===== src/rtl/dot_pkg.sv =====
// Shared types and defaults for the dot-product operand loader and its accelerator.
package dot_pkg;

  localparam int N_ELEM      = 8;
  localparam int DATA_W      = 32;
  localparam int RES_W       = 2 * DATA_W;
  localparam int TIMEOUT_CYC = 1024;

  typedef logic signed [DATA_W-1:0] elem_t;
  typedef logic signed [RES_W-1:0]  res_t;

  typedef enum logic [2:0] {
    LOAD_A,
    LOAD_B,
    START,
    WAIT,
    CAPT,
    RESULT
  } state_t;

  // Index width that stays legal for a single-element bank.
  function automatic int idx_w(input int n);
    return (n > 1) ? $clog2(n) : 1;
  endfunction

endpackage


===== src/rtl/dot_operand_loader_operand_bank.sv =====
// Operand register file, one element written per cycle at idx; latency 1 cycle.
// Never back-pressures; contents persist until overwritten or reset.
module operand_bank
  import dot_pkg::*;
#(
  parameter int N_ELEM = dot_pkg::N_ELEM,
  parameter int DATA_W = dot_pkg::DATA_W
) (
  input  logic                               clk,
  input  logic                               rst_n,
  input  logic                               we,
  input  logic [idx_w(N_ELEM)-1:0]           idx,
  input  logic [DATA_W-1:0]                  wdata,
  output logic [N_ELEM-1:0][DATA_W-1:0]      bank
);

  logic [N_ELEM-1:0][DATA_W-1:0] bank_q;

  always_ff @(posedge clk or negedge rst_n) begin
    if (!rst_n) begin
      bank_q <= '0;
    end else if (we) begin
      bank_q[idx] <= wdata;
    end
  end

  assign bank = bank_q;

endmodule


===== src/rtl/dot_operand_loader.sv =====
// Loads a then b operand banks from a word stream, runs the accelerator, returns its result (DOT_OPERAND_LOADER_TIMEOUT_EN adds a WAIT timeout).
// Latency 2*N_ELEM + 1 + acc latency + 2 cycles; in_ready only in LOAD states, result held until res_ready.
module dot_operand_loader
  import dot_pkg::*;
#(
  parameter int N_ELEM      = dot_pkg::N_ELEM,
  parameter int DATA_W      = dot_pkg::DATA_W,
  parameter int RES_W       = dot_pkg::RES_W,
  parameter int TIMEOUT_CYC = dot_pkg::TIMEOUT_CYC
) (
  input  logic                          clk,
  input  logic                          rst_n,
  input  logic                          soft_clr,
  input  logic                          in_valid,
  input  logic [DATA_W-1:0]             in_data,
  output logic                          in_ready,
  output logic [N_ELEM-1:0][DATA_W-1:0] acc_a,
  output logic [N_ELEM-1:0][DATA_W-1:0] acc_b,
  output logic                          acc_start,
  input  logic                          acc_done,
  input  logic [RES_W-1:0]              acc_result,
  output logic                          res_valid,
  output logic [RES_W-1:0]              res_data,
  input  logic                          res_ready,
  output logic                          busy,
  output logic                          err
);

  localparam int IDX_W = idx_w(N_ELEM);

  state_t           state_q, state_d;
  logic [IDX_W-1:0] idx_q, idx_d;
  logic [RES_W-1:0] res_q, res_d;
  logic             err_q, err_d;
  logic             xfer, last, we_a, we_b, timeout;

  assign in_ready = (state_q == LOAD_A) || (state_q == LOAD_B);
  assign xfer     = in_valid && in_ready && !soft_clr;
  assign last     = (idx_q == IDX_W'(N_ELEM - 1));
  assign we_a     = xfer && (state_q == LOAD_A);
  assign we_b     = xfer && (state_q == LOAD_B);

`ifdef DOT_OPERAND_LOADER_TIMEOUT_EN
  localparam int CNT_W = $clog2(TIMEOUT_CYC + 1);
  logic [CNT_W-1:0] cnt_q, cnt_d;

  // Counter is zero outside WAIT, so it restarts on every entry to WAIT.
  assign cnt_d   = (state_q == WAIT) ? cnt_q + 1'b1 : '0;
  assign timeout = (state_q == WAIT) && !acc_done && (cnt_q == CNT_W'(TIMEOUT_CYC - 1));

  always_ff @(posedge clk or negedge rst_n) begin
    if (!rst_n) begin
      cnt_q <= '0;
    end else if (soft_clr) begin
      cnt_q <= '0;
    end else begin
      cnt_q <= cnt_d;
    end
  end
`else
  logic unused_timeout_cfg;
  assign unused_timeout_cfg = ^TIMEOUT_CYC;
  assign timeout = 1'b0;
`endif

  operand_bank #(.N_ELEM(N_ELEM), .DATA_W(DATA_W)) u_bank_a (
    .clk   (clk),
    .rst_n (rst_n),
    .we    (we_a),
    .idx   (idx_q),
    .wdata (in_data),
    .bank  (acc_a)
  );

  operand_bank #(.N_ELEM(N_ELEM), .DATA_W(DATA_W)) u_bank_b (
    .clk   (clk),
    .rst_n (rst_n),
    .we    (we_b),
    .idx   (idx_q),
    .wdata (in_data),
    .bank  (acc_b)
  );

  always_comb begin
    state_d = state_q;
    idx_d   = idx_q;
    res_d   = res_q;
    err_d   = err_q;
    case (state_q)
      LOAD_A, LOAD_B: begin
        if (xfer) begin
          if (last) begin
            idx_d   = '0;
            state_d = (state_q == LOAD_A) ? LOAD_B : START;
          end else begin
            idx_d = idx_q + 1'b1;
          end
        end
      end
      START: state_d = WAIT;
      WAIT: begin
        if (acc_done) begin
          state_d = CAPT;
        end else if (timeout) begin
          state_d = RESULT;
          res_d   = '0;
          err_d   = 1'b1;
        end
      end
      // Sampled a cycle after done so a result registered alongside done is caught.
      CAPT: begin
        res_d   = acc_result;
        state_d = RESULT;
      end
      RESULT: begin
        if (res_ready) begin
          state_d = LOAD_A;
          idx_d   = '0;
        end
      end
      default: state_d = LOAD_A;
    endcase
    if (soft_clr) begin
      state_d = LOAD_A;
      idx_d   = '0;
      err_d   = 1'b0;
    end
  end

  always_ff @(posedge clk or negedge rst_n) begin
    if (!rst_n) begin
      state_q <= LOAD_A;
      idx_q   <= '0;
      res_q   <= '0;
      err_q   <= 1'b0;
    end else begin
      state_q <= state_d;
      idx_q   <= idx_d;
      res_q   <= res_d;
      err_q   <= err_d;
    end
  end

  assign acc_start = (state_q == START);
  assign res_valid = (state_q == RESULT);
  assign res_data  = res_q;
  assign busy      = !((state_q == LOAD_A) && (idx_q == '0));
  assign err       = err_q;

endmodule


===== config.mk =====
export PLATFORM = ihp-sg13g2
export DESIGN_NAME = dot_operand_loader
export DESIGN_NICKNAME = d
export VERILOG_FILES = /design/src/rtl/dot_pkg.sv /design/src/rtl/dot_operand_loader_operand_bank.sv /design/src/rtl/dot_operand_loader.sv
export SDC_FILE = /design/constraint.sdc
export NUM_CORES = 1
export LEC_CHECK = 0
export BUFFER_PORTS_ARGS = -buffer_cell sg13g2_buf_2
export CAP_MARGIN = 5
export CORE_UTILIZATION = 53
export CTS_BUF_LIST = sg13g2_buf_8
export CTS_CLUSTER_DIAMETER = 80
export CTS_CLUSTER_SIZE = 6
export DETAILED_ROUTE_END_ITERATION = 10
export PLACE_DENSITY_LB_ADDON = 0.05
export SLEW_MARGIN = 20
export SYNTH_ARGS = -nofsm -noshare
export SYNTH_HDL_FRONTEND = slang
export SYNTH_SLANG_ARGS = --single-unit

===== constraint.sdc =====
create_clock -name clk -period 1.9 [get_ports clk]
set_input_delay 0 -clock clk [delete_from_list [all_inputs] [get_ports clk]]
set_output_delay 0 -clock clk [all_outputs]
set_load 0.03 [all_outputs]

==> results.cfg, run 1 <==
[detailed_routing]
drcViolationCount = 0
final_antenna_net_count = 0
viasPerCell = 6.07
drt_iter0_drc = 733
metal4_length_um = 1950
route.metal3.wl_um = 48200
drt_wl_total_um = 102000
drtPass1Iterations = 6
metal2Wirelength_um = 51300
wire_per_inst_um = 42.1
vias = 14600

[sta]
slew_headroom_pct = 79.5
setup-violations-final = 0
finClkSkew_ns = 0.00811
setup-tns-final_ns = 0
min_period_ns = 1.62
hold_viol_final = 0
rsz0062_at_grt = false
timing.fmax_mhz = 616
report.final.slew_viol_count = 0
drv_fanout = 1
tightest_slew_ns = 0.514
fin_crit_sh_pct = 85.4

[critical_path]
cp.arrival_ns = 1.87
r2r_end = u_bank_b.bank[201]
cp_cell_sequence = nand3b_1, or2_1, nor3_2, buf_8, mux2_1
crit_family = simple AND/OR/NAND/NOR gates
crit_buf_inv = 1
ff2ff_path_depth = 5
cp_num_cells = 5
endpoint_kind = flop
cp_max_fo = 8
worstReg2RegStart = state_q[2]
startpoint_type = flop
cpPeakStageDelay_ns = 0.47
cp_slowest_cell = nor3_2
required_ns = 2.14
critPathKind = reg -> reg
r2r_slack_ns = 0.28

[synthesis]
seq_area_frac_synth_pct = 69.3
synth_fp_nets = 1466
syn_avg_cell_area_sq_um = 30.2
mappedNetlistArea_sq_um = 41100
yosys.cell_types.count = 27
synth-seq-cells = 582
syn_inst = 1364
synth_warnings = 1

[floorplanning]
die_w_um = 314
n_tap_cell = 0
rows = 73
num_io_pins = 683
die_h_um = 314
initial_core_util_pct = 53.6
core-area_sq_um = 76700
die-area_sq_um = 98400

[status]
violations = max-fanout violations
outcome = complete, but fails checks

[cells_and_area]
nets = 2499
final_cell_mix = buf_2 (719), dfrbpq_1 (582), mux2_1 (577)
regArea_sq_um = 28500
area_growth_syn_to_layout_pct = 28.2
multi_input_area_sq_um = 11100
drive_above_1_share_pct = 36.1
final_common_cell = buf_2
finalNonFillerCells = 2410
nFillCells = 3189
fin_area_sq_um = 52700
diodes = 0

[clock_tree]
clockBufferDepth = 3
htreeDepth = 4
postCtsSetupBuffers = 0
cts.reportedPaths.clkPinSlew_ns = 0.03
cts_sinks = 582
root_buffer = buf_8
cts_tree = done
clkLatencyLatePin_ns = 0.36
ctsResizeCount = 0
cts_buffers = 114

[place]
numPortBuffers = 681
place_area_sq_um = 48000
place.gp.congestion = 0.596
dp_cells = 2180
dp_hpwl_um = 79600

[grt]
grt_max_degree = 17
grt_overflow = 0
grt_antenna_before_repair = 0
grt_pass1_wl_um = 143000
grt_pass1_vias = 16300
gr-usage-all-layers_pct = 13.1

[pwr]
peakVddDrop_mv = 6.06
powerDensity_nw_per_um2 = 552
total_leakage_power_uw = 1.97
power_uw = 29100

[hold_path]
holdCritStartpoint = in_data[30]
hold_class = in -> reg
min_delay_path_depth = 3
hold_end = u_bank_b.bank[126]

[job]
cap_violations = 0
==> layout make-up <==
type,instances,share of cell area (%)
Sequential cell,582,54.1
Multi-Input combinational cell,642,21.1
Timing Repair Buffer,1054,19.0
Clock buffer,129,5.77
Inverter,2,0.0206
Tie cell,1,0.0138
==> cell usage after synthesis (all sizes together) <==
library cell	n	share of area, %
dfrbpq	582	69
mux2	577	25
buf	137	3.6
nor2	9	0.17
nor3	8	0.30
nand2b	7	0.15
nand3	7	0.15
nand2	5	0.088
nor2b	5	0.11
nor4	5	0.19
a21oi	4	0.088
o21ai	4	0.088
and2	2	0.044
inv	2	0.026
nand3b	2	0.062
nand4	2	0.053
or2	2	0.044
a21o	1	0.031
a221oi	1	0.035
a22oi	1	0.026
tielo	1	0.018
==> report_power, final <==
part           internal [uW]  switching (uW)
registers              17700             395
clock network           4960            3250
logic                   1120            1670
total                  23800            5310
==> worst max-delay path by stage <==
stage	from	end
after floorplan	state_q[2]	u_bank_b.bank[129]
after global placement	state_q[2]	u_bank_b.bank[193]
after detailed placement	state_q[2]	u_bank_b.bank[192]
after CTS	state_q[2]	u_bank_b.bank[205]
after global routing	state_q[2]	u_bank_a.bank[125]
final	state_q[2]	u_bank_b.bank[201]
==> flip-flops by register name (all words and copies together) (netlist names) <==
signal,count
state_q,3
u_bank_b.bank,256
res_data,64
u_bank_a.bank,256
idx_q,3
==> routing by layer <==
metal / part of all wire, % / global-route usage (%)
Metal4: 1.9 / 0.340
Metal3: 47 / 22.4
Metal5: 0.029 / 0
Metal2: 51 / 30.3
==> worst reg2reg max path, stage by stage (launching register included) <==
cell and delay, ns:
dfrbpq_1 0.22, nand3b_1 0.17, or2_1 0.26, nor3_2 0.47, buf_8 0.21, mux2_1 0.17
==> logic make-up (layout without fill, tap and decap cells) <==
kind of cell,Yosys count,count (layout),synth area share [%]
AOI/OAI and AO/OA,11,11,0.269
buffers and inverters,139,1185,3.61
DFF,582,582,69.3
muxes,577,577,25.4
other,1,1,0.0176
and+or+nand+nor,54,54,1.36
==> per-stage QoR <==
step	hold WS (ns)	utilization (%)	worst slack, ns
final	0.0287	68.8	0.277
after global routing	0.00564	68.8	0.177
after CTS	0.00383	68.8	0.272
after detailed placement	0.193	62.6	0.291
after global placement	0.194	62.6	0.314
after floorplan	0.0970	-	0.565
==> repair_timing <==
action / 4_1_cts / 5_1_grt
endpoints found under the setup margin: 0 / 0
endpoints found under the hold margin: 281 / 0
hold buffers: 101 / 0
No activity file was read; power rests on OpenSTA's default activity.
==> inputs of run 2 (changes only) <==
CELL_PAD_IN_SITES_DETAIL_PLACEMENT = 0   (was default)
CELL_PAD_IN_SITES_GLOBAL_PLACEMENT = 1   (was default)
CORE_UTILIZATION = 45   (was 53)
GPL_TIMING_DRIVEN = 0   (was default)
==> results.cfg, run 2 (synthesized netlist as in run 1, its figures left out) <==
[critical_path]
required_ns = 2.16
cpMostUsedCell = buf_1
cp_max_fo = 8
cpPeakStageDelay_ns = 0.25
r2r_slack_ns = 0.11
startpoint_type = flop
cp.arrival_ns = 2.05
cp_cell_sequence = buf_4, buf_1, nor2b_1, buf_1, nand4_1, buf_1, buf_2, buf_1, mux2_1
cp_slowest_cell = buf_1
critPathKind = reg -> reg
endpoint_kind = flop

[cells_and_area]
nFillCells = 4354
final_common_cell = buf_2
multi_input_area_sq_um = 11100
nets = 2539
area_growth_syn_to_layout_pct = 29.6
post-route-util_pct = 59.1
drive_above_1_share_pct = 34.7
regArea_sq_um = 28500
final_cell_mix = buf_2 (678), dfrbpq_1 (582), mux2_1 (577)
diodes = 0

[grt]
gr-usage-all-layers_pct = 12.0
grt_overflow = 0
grt_pass1_wl_um = 149000
grt_antenna_before_repair = 0
grt_max_degree = 17
grt_pass1_vias = 16600

[pwr]
powerDensity_nw_per_um2 = 548
total_leakage_power_uw = 2.75
peakVddDrop_mv = 9.19

[floorplanning]
die_w_um = 337
rows = 79
die-area_sq_um = 114000
die_h_um = 337
n_tap_cell = 0
core-area_sq_um = 90200
num_io_pins = 683
initial_core_util_pct = 45.6

[sta]
slew_headroom_pct = 84.6
hold_viol_final = 0
finClkSkew_ns = 0.00855
rsz0062_at_grt = false
holdWs_ns = 0.165
tightest_slew_ns = 0.385
report.final.slew_viol_count = 0
setup-tns-final_ns = 0
min_period_ns = 1.79
setup-violations-final = 0
drv_fanout = 1
timing.fmax_mhz = 559
fin_crit_sh_pct = 94.2

[status]
outcome = complete, but fails checks
violations = max-fanout violations

[hold_path]
hold_class = in -> reg

[place]
numPortBuffers = 648
dp_hpwl_um = 85700
place.gp.congestion = 0.589

[clock_tree]
cts.reportedPaths.clkPinSlew_ns = 0.03
root_buffer = buf_8
cts_tree = done
htreeDepth = 4
cts_buffers = 114
cts_sinks = 582
clkLatencyLatePin_ns = 0.39
ctsResizeCount = 0
clockBufferDepth = 3

[detailed_routing]
viasPerCell = 6.01
wire_per_inst_um = 44.2
drt_wl_total_um = 108000
drcViolationCount = 0
drtPass1Iterations = 4
drt_iter0_drc = 677
vias = 14700
final_antenna_net_count = 0

[job]
cap_violations = 0
run 2: path summary, 6_finish.rpt:
| kind | start | to | cells after the start |
|---|---|---|---|
| max | state_q[0] | u_bank_b.bank[104] | 9 |
| min | acc_result[4] | res_data[4] | 3 |
| min reg2reg | u_bank_b.bank[85] | u_bank_b.bank[85] | 1 |
| max reg2reg | state_q[0] | u_bank_b.bank[104] | 9 |
| max in group asynchronous | rst_n | u_bank_b.bank[187] | 7 |
| min in group asynchronous | rst_n | u_bank_b.bank[243] | 3 |
run 2: metrics by stage:
step	area [sq um]	std cells	setup slack [ns]	total power (uW)
6_report	53300	2450	0.111	29200
4_1_cts	53200	2443	0.0101	29300
3_5_place_dp	48400	2207	-0.0748	20900
3_3_place_gp	47000	2012	-5.32	21200
5_1_grt	53300	2450	0.00395	29900
2_1_floorplan	41100	1364	0.565	19600
run 2: repair_timing:
item,4_1_cts,5_1_grt
setup buffers,4,7
pin swaps,2,4
setup endpoints to repair,48,95
endpoints found under the hold margin,283,0
hold buffers,103,0
run 2: report_power, final:
| part | switching (uW) | internal (uW) | total [uW] |
|---|---|---|---|
| clock network | 3350 | 4960 | 8310 |
| logic | 1750 | 1120 | 2860 |
| registers | 330 | 17700 | 18000 |
| total | 5420 | 23800 | 29200 |
run 2: layout make-up:
cell class                      count  share of cell area [%]
Multi-Input combinational cell    642                    20.9
Inverter                            2                  0.0204
Sequential cell                   582                    53.5
Timing Repair Buffer              957                    17.1
Tie cell                            1                  0.0136
Buffer                            137                    2.76
Clock buffer                      129                    5.71
run 2: per-layer routing:
layer | vias to the layer above | share of wire, % | wire, um | GRT usage [%]
Metal5 | - | 0 | 0 | 0
Metal4 | 0 | 0.95 | 1020 | 0.0927
Metal3 | 100 | 48 | 51800 | 20.9
Metal2 | 7207 | 51 | 55300 | 27.7
Metal1 | 7409 | - | - | -
run 2: critical path: cells and delay by family, from the launching register on:
family / cells / cell delay [ns]
DFF: 1 / 0.17
buffers and inverters: 6 / 1.04
muxes: 1 / 0.19
and+or+nand+nor: 2 / 0.27
